--- src/rtl/ulpb_tx_arbiter.sv ---
// Shares one ULPB node transmit port among NUM_REQ requesters, holding each grant for a whole transaction.
// Define ULPB_ARB_FIXED_PRIO_EN for fixed lowest-index priority; the default build uses round-robin.
module ulpb_tx_arbiter #(
  parameter int NUM_REQ    = 4,
  parameter int ADDR_WIDTH = 8,
  parameter int DATA_WIDTH = 32,
  localparam int IDX_W     = $clog2(NUM_REQ)
) (
  input  logic                          CLK,
  input  logic                          RESET,
  input  logic [NUM_REQ*ADDR_WIDTH-1:0] REQ_ADDR,
  input  logic [NUM_REQ*DATA_WIDTH-1:0] REQ_DATA,
  input  logic [NUM_REQ-1:0]            REQ_PEND,
  input  logic [NUM_REQ-1:0]            REQ_REQ,
  output logic [NUM_REQ-1:0]            REQ_ACK,
  output logic [NUM_REQ-1:0]            REQ_SUCC,
  output logic [NUM_REQ-1:0]            REQ_FAIL,
  input  logic [NUM_REQ-1:0]            REQ_RESP_ACK,
  output logic [ADDR_WIDTH-1:0]         TX_ADDR,
  output logic [DATA_WIDTH-1:0]         TX_DATA,
  output logic                          TX_PEND,
  output logic                          TX_REQ,
  input  logic                          TX_ACK,
  input  logic                          TX_SUCC,
  input  logic                          TX_FAIL,
  output logic                          TX_RESP_ACK,
  output logic                          GRANT_VALID,
  output logic [IDX_W-1:0]              GRANT_IDX
);

  typedef enum logic [1:0] {IDLE, BUSY, RESP, DRAIN} state_t;

  state_t             state;
  logic [IDX_W-1:0]   grant_idx;
  logic               succ_q;
  logic               fail_q;
  logic               resp_ack_q;
`ifndef ULPB_ARB_FIXED_PRIO_EN
  logic [IDX_W-1:0]   last_idx;
`endif

  logic [ADDR_WIDTH-1:0] sel_addr;
  logic [DATA_WIDTH-1:0] sel_data;
  logic                  sel_pend;
  logic                  sel_req;
  logic                  sel_resp_ack;
  logic [NUM_REQ-1:0]    grant_onehot;
  logic [IDX_W-1:0]      winner;
  logic                  any_req;

  // Fields of whichever requester grant_idx points at; valid in every state.
  always_comb begin
    // NOTE: each signal gets a default before the loop so no path leaves it unassigned (no latch).
    sel_addr     = '0;
    sel_data     = '0;
    sel_pend     = 1'b0;
    sel_req      = 1'b0;
    sel_resp_ack = 1'b0;
    grant_onehot = '0;
    for (int i = 0; i < NUM_REQ; i++) begin
      if (grant_idx == IDX_W'(i)) begin
        sel_addr        = REQ_ADDR[i*ADDR_WIDTH +: ADDR_WIDTH];
        sel_data        = REQ_DATA[i*DATA_WIDTH +: DATA_WIDTH];
        sel_pend        = REQ_PEND[i];
        sel_req         = REQ_REQ[i];
        sel_resp_ack    = REQ_RESP_ACK[i];
        grant_onehot[i] = 1'b1;
      end
    end
  end

  assign any_req = |REQ_REQ;

`ifdef ULPB_ARB_FIXED_PRIO_EN
  always_comb begin
    winner = '0;
    for (int i = NUM_REQ-1; i >= 0; i--) begin
      if (REQ_REQ[i]) winner = IDX_W'(i);
    end
  end
`else
  // Round-robin: the lowest requester above last_idx wins, otherwise wrap to the lowest overall.
  logic [IDX_W-1:0] lo_idx;
  logic [IDX_W-1:0] hi_idx;
  logic             hi_found;

  always_comb begin
    lo_idx   = '0;
    hi_idx   = '0;
    hi_found = 1'b0;
    for (int i = NUM_REQ-1; i >= 0; i--) begin
      if (REQ_REQ[i]) begin
        lo_idx = IDX_W'(i);
        if (IDX_W'(i) > last_idx) begin
          hi_idx   = IDX_W'(i);
          hi_found = 1'b1;
        end
      end
    end
    winner = hi_found ? hi_idx : lo_idx;
  end
`endif

  always_ff @(posedge CLK) begin
    // NOTE: non-blocking assignments so every register samples the pre-edge value of the others.
    if (RESET) begin
      state      <= IDLE;
      grant_idx  <= '0;
      succ_q     <= 1'b0;
      fail_q     <= 1'b0;
      resp_ack_q <= 1'b0;
`ifndef ULPB_ARB_FIXED_PRIO_EN
      last_idx   <= IDX_W'(NUM_REQ-1);
`endif
    end else begin
      case (state)
        IDLE: begin
          if (any_req) begin
            grant_idx <= winner;
            state     <= BUSY;
          end
        end
        BUSY: begin
          // The result ends the grant even if the requester still holds REQ (underflow / receiver reset).
          if (TX_SUCC || TX_FAIL) begin
            succ_q <= TX_SUCC;
            fail_q <= TX_FAIL;
            state  <= RESP;
          end
        end
        RESP: begin
          if (sel_resp_ack) begin
            succ_q     <= 1'b0;
            fail_q     <= 1'b0;
            resp_ack_q <= 1'b1;
            state      <= DRAIN;
          end
        end
        DRAIN: begin
          if (!TX_SUCC && !TX_FAIL) begin
            resp_ack_q <= 1'b0;
`ifndef ULPB_ARB_FIXED_PRIO_EN
            last_idx   <= grant_idx;
`endif
            state      <= IDLE;
          end
        end
        default: state <= IDLE;
      endcase
    end
  end

  assign TX_ADDR     = sel_addr;
  assign TX_DATA     = sel_data;
  assign TX_PEND     = sel_pend;
  assign TX_REQ      = (state == BUSY) && sel_req;
  assign REQ_ACK     = ((state == BUSY) && TX_ACK) ? grant_onehot : '0;
  assign REQ_SUCC    = ((state == RESP) && succ_q) ? grant_onehot : '0;
  assign REQ_FAIL    = ((state == RESP) && fail_q) ? grant_onehot : '0;
  assign TX_RESP_ACK = resp_ack_q;
  assign GRANT_VALID = (state != IDLE);
  assign GRANT_IDX   = grant_idx;

endmodule

--- config.mk ---
export PLATFORM = asap7
export DESIGN_NAME = ulpb_tx_arbiter
export DESIGN_NICKNAME = d
export VERILOG_FILES = /design/src/rtl/ulpb_tx_arbiter.sv
export SDC_FILE = /design/constraint.sdc
export NUM_CORES = 1
export LEC_CHECK = 0
export BUFFER_PORTS_ARGS = -buffer_cell BUFx2_ASAP7_75t_R
export CAP_MARGIN = 40
export CORE_UTILIZATION = 40
export CORNER = WC
export CTS_BUF_LIST = BUFx2_ASAP7_75t_R
export CTS_CLUSTER_SIZE = 20
export DETAILED_ROUTE_END_ITERATION = 16
export GPL_TIMING_DRIVEN = 0
export MAX_ROUTING_LAYER = M5
export PLACE_DENSITY = 0.81
export SYNTH_ARGS = -nofsm -noshare
export SYNTH_HDL_FRONTEND = slang
export SYNTH_SLANG_ARGS = --single-unit
--- constraint.sdc ---
# times in ps, capacitances in fF
create_clock -name CLK -period 940 [get_ports CLK]
set_input_delay 47 -clock CLK [delete_from_list [all_inputs] [get_ports CLK]]
set_output_delay 47 -clock CLK [all_outputs]
set_load 1 [all_outputs]
==> flow_summary.yaml, run 1 <==
status:
  outcome: "finished, final reports clean"
route:
  dr_wl_m3_um: 517
  vias: 4086
  routedWlPerCell_um: 1.809
  wl_m2_um: 413
  remaining_drc_errors: 0
  first_pass_iters: 2
  drt_iter0_markers: 56
  detail-route-antenna-nets: 0
  drt-vias-per-instance: 5.991
  wl_m4_um: 170
  totalWireLength_um: 1234
worst_setup_path:
  worstPathRequired_ps: 893
  crit_type: "flop to primary output"
  crit_slowest_cell: "DFFHQNx1"
  critPathLaunchType: "flop"
  path_delay_family: "buffers and inverters"
  path_buf_inv: 5
  crit_fanout: 10
  critPathArrivalTime_ps: 421
  cp_common_cell: "BUFx2"
  max_stage_delay_ps: 81
  crit_path_end_kind: "primary output"
  crit_path_cell_trace: "BUFx6f > INVx1 > BUFx3 > BUFx2 > AO21x1 > OA21x2 > BUFx2"
logic_synthesis:
  ys_warn_count: 1
  synth_xor_area_share_pct: 0
  syn-num-nets: 554
  yosysSeqAreaShare_pct: 7.475
  syn-cell-area_um2: 35.11
  synth-seq-cells: 9
  synth-compound-area-share_pct: 40.07
  syn_avg_cell_area_um2: 0.09313
  synth_cell_types: 24
  synthesis.instances: 377
  synthSimpleGateAreaFrac_pct: 41.82
  synth_comb_area_leader: "simple AND/OR/NAND/NOR gates"
  synthAdderAreaFrac_pct: 0
cts:
  holdBufCountCts: 0
  ctsLongestPathBuffers: 2
  cts_setup_buffers: 0
  clock_sinks: 9
  cts_inserted_buffers: 3
  clk-insertion-delay-late_ps: 57
  ctsResizeCount: 0
  cts_tree: "built"
  htree_levels: 1
  clk_pin_slew_worst_paths_ps: 27
  root_buffer: "BUFx2"
final_layout:
  layout_common_cells: "BUFx2, AO21x1, AND2x2"
  syn_to_final_growth_pct: 54.86
  fin_area_um2: 54.37
  multi_input_area_um2: 28.75
  fin_nets: 792
  drive_gt1_share_pct: 73.29
  final_common_cell: "BUFx2"
  seq_area_um2: 2.624
  fillers: 550
  antenna_cells: 0
timing:
  rsz0062_at_grt: "false"
  finalSetupViolations: 0
  worst_hold_slack_ps: 25.80
  drv_slew: 0
  maxSlewHeadroom_pct: 68.85
  finalCriticalPeriod_ps: 468.0
  setup_tns_ps: 0
  hold_viol: 0
  clock.fmax_ghz: 2.137
  min_period_over_period_pct: 49.79
  tightest_slew_ps: 99.67
  clock-skew-final_ps: 3.983
floorplan:
  chipWidth_um: 11.37
  rows: 34
  die_y_um: 11.37
  io_pins: 235
  die_area_um2: 129.2
  start_util_pct: 40.94
  fp.coreArea_um2: 85.76
grt:
  grt_pass1_vias: 4271
  track_usage_pct: 14.67
  grt_max_degree: 11
  grt_overflow_total: 0
  grt_pass1_wl_um: 1883
placement:
  hpwl_um: 1085
  postPlaceCellArea_um2: 54.08
  port_buffers: 233
  gp_congestion: 0.6013
power:
  p_leak_nw: 684.1
  power.total_mw: 0.1002
  ir_drop_mv: 0.5130
  power_density_nw_per_um2: 1843
job:
  maxCapViolations: 0
hold_path:
  worstHoldPathType: "input pin to flop"
## report_power, final
| group | leakage, nW | switching, mW | internal (mW) |
|---|---|---|---|
| combinational | 654 | 0.0318 | 0.0504 |
| clock | 3.77 | 0.00307 | 0.00334 |
| sequential | 26.0 | 0.000650 | 0.0102 |
## kinds of logic after synthesis
group	after synthesis
compound gates	147
buf+inv	55
flops	9
simple gates	166
## final cells by class
class                           count  share of cell area, %
Timing Repair Buffer              233                  31.24
Multi-Input combinational cell    313                  52.88
Buffer                             35                  5.256
Inverter                           20                  1.609
Tap cell                           68                  3.647
Sequential cell                     9                  4.827
Clock buffer                        4                 0.5363
## state kept, by name, indices dropped and copies added, names as in the netlist
register     cells
fail_q           1
TX_RESP_ACK      1
succ_q           1
GRANT_IDX        2
last_idx         2
state            2
## final timing paths
| path | from | endpoint | slack, ps | depth (start not counted) |
|---|---|---|---|---|
| worst min-delay path | RESET | state[1] | 26 | 2 |
| worst max register to register | GRANT_IDX[1] | fail_q | 573 | 5 |
| worst min register to register | TX_RESP_ACK | TX_RESP_ACK | 103 | 2 |
| worst max-delay path | GRANT_IDX[0] | TX_DATA[19] | 472 | 7 |
## synthesized netlist by cell type
cell type,instances,area share (%)
AO21x2,2,0.58
BUFx3,3,0.75
BUFx6f,1,0.42
BUFx2,30,6.2
OR2x2,43,11
AO221x1,3,1.2
AO21x1,87,22
OR3x1,8,2.0
AND5x1,2,0.66
NAND2x1,10,2.5
AOI21x1,3,1.0
OAI21x1,3,1.0
NAND3x1,1,0.46
OR4x1,1,0.29
OA211x2,6,2.0
INVx1,20,2.5
AND4x1,1,0.29
OA21x2,42,12
BUFx12f,1,0.75
NOR2x1,7,1.7
AND3x1,8,2.0
AO22x1,1,0.37
AND2x2,85,21
DFFHQNx1,9,7.5
## per-stage QoR
step | utilization (%) | cells | setup slack [ps]
2_1_floorplan | - | 377 | 585.2
4_1_cts | 63.40 | 682 | 468.1
6_report | 63.40 | 682 | 472.0
3_5_place_dp | 63.06 | 678 | 534.2
5_1_grt | 63.40 | 682 | 449.0
3_3_place_gp | 63.06 | 678 | 534.8
## worst reg2reg max path: cells and delay by family (launching register included)
| kind | cells | stage delay (ps) |
|---|---|---|
| simple gates | 1 | 68 |
| compound gates | 3 | 135 |
| buf+inv | 1 | 29 |
| flops | 1 | 118 |
## routing by layer
metal	part of all wire [%]	track usage, %
M6	0	-
M7	0	-
M4	14	5.717
M3	42	21.34
M2	33	22.04
M5	11	6.457
(Power assumes the default switching activity.)
==> run 2: changes to the inputs <==
- CORE_UTILIZATION: 40 -> 38
- clock period: 940 -> 430 ps (I/O delays scaled with it)
==> run 2 against run 1 <==
Sequential power rose by 120%. Clock power increased by 100%. Via count increased by 2.6%. Clock skew grew 0.87 ps. Core utilization down 2.3 points. Critical path type unchanged.
==> flow_summary.yaml, run 2 (synthesized netlist as in run 1, its figures left out) <==
power:
  power_density_nw_per_um2: 3993
  p_leak_nw: 700.1
  ir_drop_mv: 1.301
cts:
  cts_tree: "built"
  htree_levels: 1
  cts_inserted_buffers: 3
  clk_pin_slew_worst_paths_ps: 31
  root_buffer: "BUFx2"
  clock_sinks: 9
  ctsLongestPathBuffers: 2
  clk-insertion-delay-late_ps: 58
grt:
  grt_pass1_vias: 4229
  track_usage_pct: 13.72
  grt_overflow_total: 0
  grt_max_degree: 20
  grt_pass1_wl_um: 1900
final_layout:
  syn_to_final_growth_pct: 57.06
  layout_common_cells: "BUFx2, AO21x1, AND2x2"
  drive_gt1_share_pct: 74.03
  fin_nets: 798
  fin_area_um2: 55.14
  antenna_cells: 0
  fillers: 581
  final_common_cell: "BUFx2"
worst_setup_path:
  crit_type: "flop to primary output"
  worstPathRequired_ps: 409
  crit_slowest_cell: "DFFHQNx1"
  crit_path_end_kind: "primary output"
  critPathLaunchType: "flop"
  crit_path_cell_trace: "BUFx6f > BUFx3 > AND2x2 > AO21x1 > OA211x2 > BUFx2 > BUFx2"
  crit_fanout: 10
  ff2ff_path_depth: 7
  cp_common_cell: "BUFx2"
  critPathArrivalTime_ps: 397
  max_stage_delay_ps: 83
floorplan:
  chipWidth_um: 11.61
  io_pins: 235
  fp.coreArea_um2: 90.32
  die_y_um: 11.61
  die_area_um2: 134.8
  start_util_pct: 38.87
  rows: 35
timing:
  min_period_over_period_pct: 97.34
  clock.fmax_ghz: 2.389
  clock-skew-final_ps: 4.850
  maxSlewHeadroom_pct: 78.83
  finalCriticalPeriod_ps: 418.6
  tightest_slew_ps: 67.75
  hold_viol: 0
  drv_slew: 0
  setup_tns_ps: 0
  rsz0062_at_grt: "true"
  finalSetupViolations: 0
route:
  vias: 4192
  drt_iter0_markers: 77
  remaining_drc_errors: 0
  totalWireLength_um: 1220
  detail-route-antenna-nets: 0
  drt-vias-per-instance: 6.075
  routedWlPerCell_um: 1.768
  dr_wl_m3_um: 519
  wl_m2_um: 454
  wl_m4_um: 132
  first_pass_iters: 3
placement:
  hpwl_um: 1074
  port_buffers: 233
  postPlaceCellArea_um2: 54.14
  gp_congestion: 0.5967
hold_path:
  worstHoldPathType: "input pin to flop"
  hold_depth: 3
status:
  outcome: "finished, final reports clean"
job:
  maxCapViolations: 0
-- run 2: area by class of cell --
cell class              instances  area, um^2  share of cell area [%]
plain buffers                  34       2.945                   5.341
clock inverters                 1     0.05832                  0.1058
inverters                      20      0.9185                   1.666
repair buffers                240       17.57                   31.86
clock buffers                   3      0.2187                  0.3966
well taps                      70       2.041                   3.702
multi-input cells             313       28.75                   52.14
flip-flops and latches          9       2.639                   4.786
-- run 2: final timing paths --
check	from	to	slack, ps
max	GRANT_IDX[0]	TX_REQ	11
min	TX_SUCC	state[1]	10
max reg2reg	GRANT_IDX[0]	fail_q	36
min reg2reg	TX_RESP_ACK	TX_RESP_ACK	99
-- run 2: repair_timing --
| item | CTS | global route |
|---|---|---|
| hold buffers | 1 | 0 |
| endpoints found under the hold margin | 2 | 0 |
| endpoints found under the setup margin | 36 | 44 |
| resized for setup | 4 | 8 |
| setup buffers | 0 | 6 |
-- run 2: worst max-delay path: cells and delay by family, from the launching register on --
kind | cells | cell delay, ps
DFF | 1 | 83
and+or+nand+nor | 1 | 36
AOI/OAI and AO/OA | 2 | 79
buffers and inverters | 4 | 140
-- run 2: stage by stage --
step / hold WS [ps] / utilization, % / power [mW] / setup slack [ps] / std cells
6_report: 9.581 / 61.05 / 0.2202 / 11.44 / 690
5_1_grt: 9.791 / 61.05 / 0.2302 / -0.1794 / 690
4_1_cts: 10.26 / 60.31 / 0.2183 / 0.5942 / 684
3_5_place_dp: 61.29 / 59.94 / 0.2052 / 42.75 / 680
3_3_place_gp: 60.84 / 59.94 / 0.2035 / 47.01 / 680
2_1_floorplan: 38.30 / - / 0.1472 / 84.30 / 377
-- run 2: where the power goes --
part / switching [mW] / internal, mW / leakage [nW]
logic: 0.0699 / 0.113 / 670
registers: 0.00126 / 0.0224 / 26.5
clock network: 0.00705 / 0.00602 / 3.54
-- run 2: routing by layer --
layer	part of all wire (%)	GRT usage, %
M7	0	-
M6	0	-
M5	9.3	5.663
M4	11	4.936
M3	43	19.56
M2	37	21.75
==> run 3: changes to the inputs <==
- ABC_AREA: not set -> 1
- CORE_ASPECT_RATIO: not set -> 0.75
- CORE_UTILIZATION: 38 -> 35
- PLACE_DENSITY: 0.81 -> not set
- PLACE_DENSITY_LB_ADDON: not set -> 0.3
==> run 3 against run 2 <==
First-iteration DRC count decreased by 34%. Design area is 11% lower. Largest power group unchanged. Highest routed layer unchanged. Count of clock-buffer cells in the layout did not move. Area after synthesis shrank 15%. Power up 5.0%.
==> flow_summary.yaml, run 3 <==
final_layout:
  layout_common_cells: "BUFx2, AO22x1, AO21x1"
  drive_gt1_share_pct: 67.07
  fin_area_um2: 49.19
  antenna_cells: 0
  syn_to_final_growth_pct: 65.47
  fin_nets: 676
  final_cells: 556
  final_common_cell: "BUFx2"
route:
  wl_m4_um: 157
  vias: 3793
  totalWireLength_um: 1227
  remaining_drc_errors: 0
  detail-route-antenna-nets: 0
  top_layer: "M5"
  routedWlPerCell_um: 2.207
  dr_wl_m3_um: 470
  wl_m2_um: 488
  drt_iter0_markers: 51
  first_pass_iters: 2
  drt-vias-per-instance: 6.822
timing:
  finalCriticalPeriod_ps: 418.6
  clock-skew-final_ps: 4.290
  tightest_slew_ps: 113.2
  drv_slew: 0
  rsz0062_at_grt: "true"
  finalSetupViolations: 0
  min_period_over_period_pct: 97.34
  clock.fmax_ghz: 2.389
  hold_viol: 0
  maxSlewHeadroom_pct: 64.63
power:
  power_frac_comb_pct: 81.2
  pwr-share-seq_pct: 12.7
  swShare_pct: 40.64
  clkPwrFrac_pct: 6.1
  p_leak_nw: 617.1
  switching_power_mw: 0.09394
  ir_drop_mv: 1.356
  power.total_mw: 0.2311
  power_density_nw_per_um2: 4699
  internal_power_mw: 0.1366
cts:
  clk_pin_slew_worst_paths_ps: 34
  root_buffer: "BUFx2"
  ctsLongestPathBuffers: 2
  cts_inserted_buffers: 3
  cts_tree: "built"
  clock_sinks: 9
  htree_levels: 1
  clk-insertion-delay-late_ps: 60
worst_setup_path:
  critPathArrivalTime_ps: 397
  worstPathRequired_ps: 409
  max_stage_delay_ps: 83
  crit_path_end_kind: "primary output"
  path_buf_inv: 4
  crit_fanout: 10
  r2r_slack_ps: 67
  critPathLaunchType: "flop"
  crit_slowest_cell: "DFFHQNx1"
  crit_type: "flop to primary output"
  crit_path_cell_trace: "BUFx12 > NOR2x2 > BUFx6f > BUFx3 > AO21x1 > OA22x2 > BUFx2"
  path_delay_family: "buffers and inverters"
logic_synthesis:
  syn-num-nets: 434
  yosysMostFrequentCell: "AO22x1"
  synthArstFlopShare_pct: 0
  synth-seq-cells: 9
  synthesis.instances: 257
  synthTopCellsByArea: "AO22x1, OA22x2, AO21x1"
  syn_avg_cell_area_um2: 0.1157
  yosysTopAreaCell: "AO22x1"
  synthFlopType: "DFFHQNx1"
  synth_common_cells: "AO22x1, AO21x1, OA22x2"
  ys_warn_count: 1
  yosysTopAreaCellShare_pct: 22.95
  synth_cell_types: 28
  yosysSeqAreaShare_pct: 8.828
  syn-cell-area_um2: 29.73
placement:
  dp.cells: 548
  gp_congestion: 0.6091
  hpwl_um: 1058
  port_buffers: 233
  postPlaceCellArea_um2: 48.41
floorplan:
  start_util_pct: 35.87
  rows: 29
  die_y_um: 9.981
  chipWidth_um: 12.64
  fp.coreArea_um2: 82.87
  die_area_um2: 126.2
  io_pins: 235
status:
  outcome: "finished, final reports clean"
hold_path:
  worstHoldPathType: "input pin to flop"
grt:
  grt_max_degree: 11
  grt_pass1_wl_um: 1845
  grt_overflow_total: 0
  grt_pass1_vias: 3620
  track_usage_pct: 14.68
job:
  maxCapViolations: 0
## run 3: what timing repair did
action	CTS	global route
setup buffers	0	3
hold buffers	1	0
setup endpoints to repair	4	37
pin swaps	0	1
gates resized for setup	2	14
endpoints found under the hold margin	4	0
## run 3: per-layer routing
metal | up-vias | global-route usage [%]
M7 | - | -
M6 | 0 | -
M5 | 0 | 4.548
M4 | 120 | 5.017
M3 | 358 | 19.25
M2 | 1863 | 26.68
M1 | 1452 | -
## run 3: path summary, 6_finish.rpt
kind | endpoint | startpoint | cells after the start
max | TX_ADDR[4] | GRANT_IDX[1] | 7
min | state[1] | RESET | 3
max reg2reg | succ_q | GRANT_IDX[0] | 9
min reg2reg | TX_RESP_ACK | TX_RESP_ACK | 3
## run 3: metrics by stage
stage / util [%] / hold slack [ps] / setup TNS, ps / worst slack (ps)
floorplan: - / 49.25 / 0 / 93.79
global route: 59.36 / 9.095 / -0.6105 / -0.4268
CTS: 58.88 / 10.54 / 0 / 0.5803
detailed placement: 58.41 / 57.86 / 0 / 69.40
finish: 59.36 / 9.698 / 0 / 11.43
global placement: 58.41 / 57.34 / 0 / 69.44
## run 3: worst reg2reg max path, delay by kind of cell, from the launching register on
family / cells / stage delay, ps
simple gates: 4 / 90
flops: 1 / 85
buf+inv: 4 / 133
compound gates: 1 / 35
## run 3: layout make-up
class                   count  area [um^2]
plain buffers              24        2.552
repair buffers            237        17.29
multi-input cells         202        23.42
well taps                  58        1.691
clock inverters             1      0.05832
inverters                  22        1.341
clock buffers               3       0.2187
fillers                   490        33.68
flip-flops and latches      9        2.624
## run 3: cell families after synthesis
group                  Yosys count  synth area share [%]
AND/OR/NAND/NOR                 60                 21.04
flip-flops                       9                 8.828
buffers and inverters           46                 12.41
AO/OA/AOI/OAI                  142                 57.72
## run 3: power by group through the flow
stage | Clock (mW) | Sequential, mW | Combinational [mW]
5_1_grt | 0.0148 | 0.0294 | 0.197
3_5_place_dp | 0 | 0.0303 | 0.185
2_1_floorplan | 0 | 0.0300 | 0.120
6_report | 0.0141 | 0.0293 | 0.188
3_3_place_gp | 0 | 0.0302 | 0.184
4_1_cts | 0.0140 | 0.0295 | 0.186
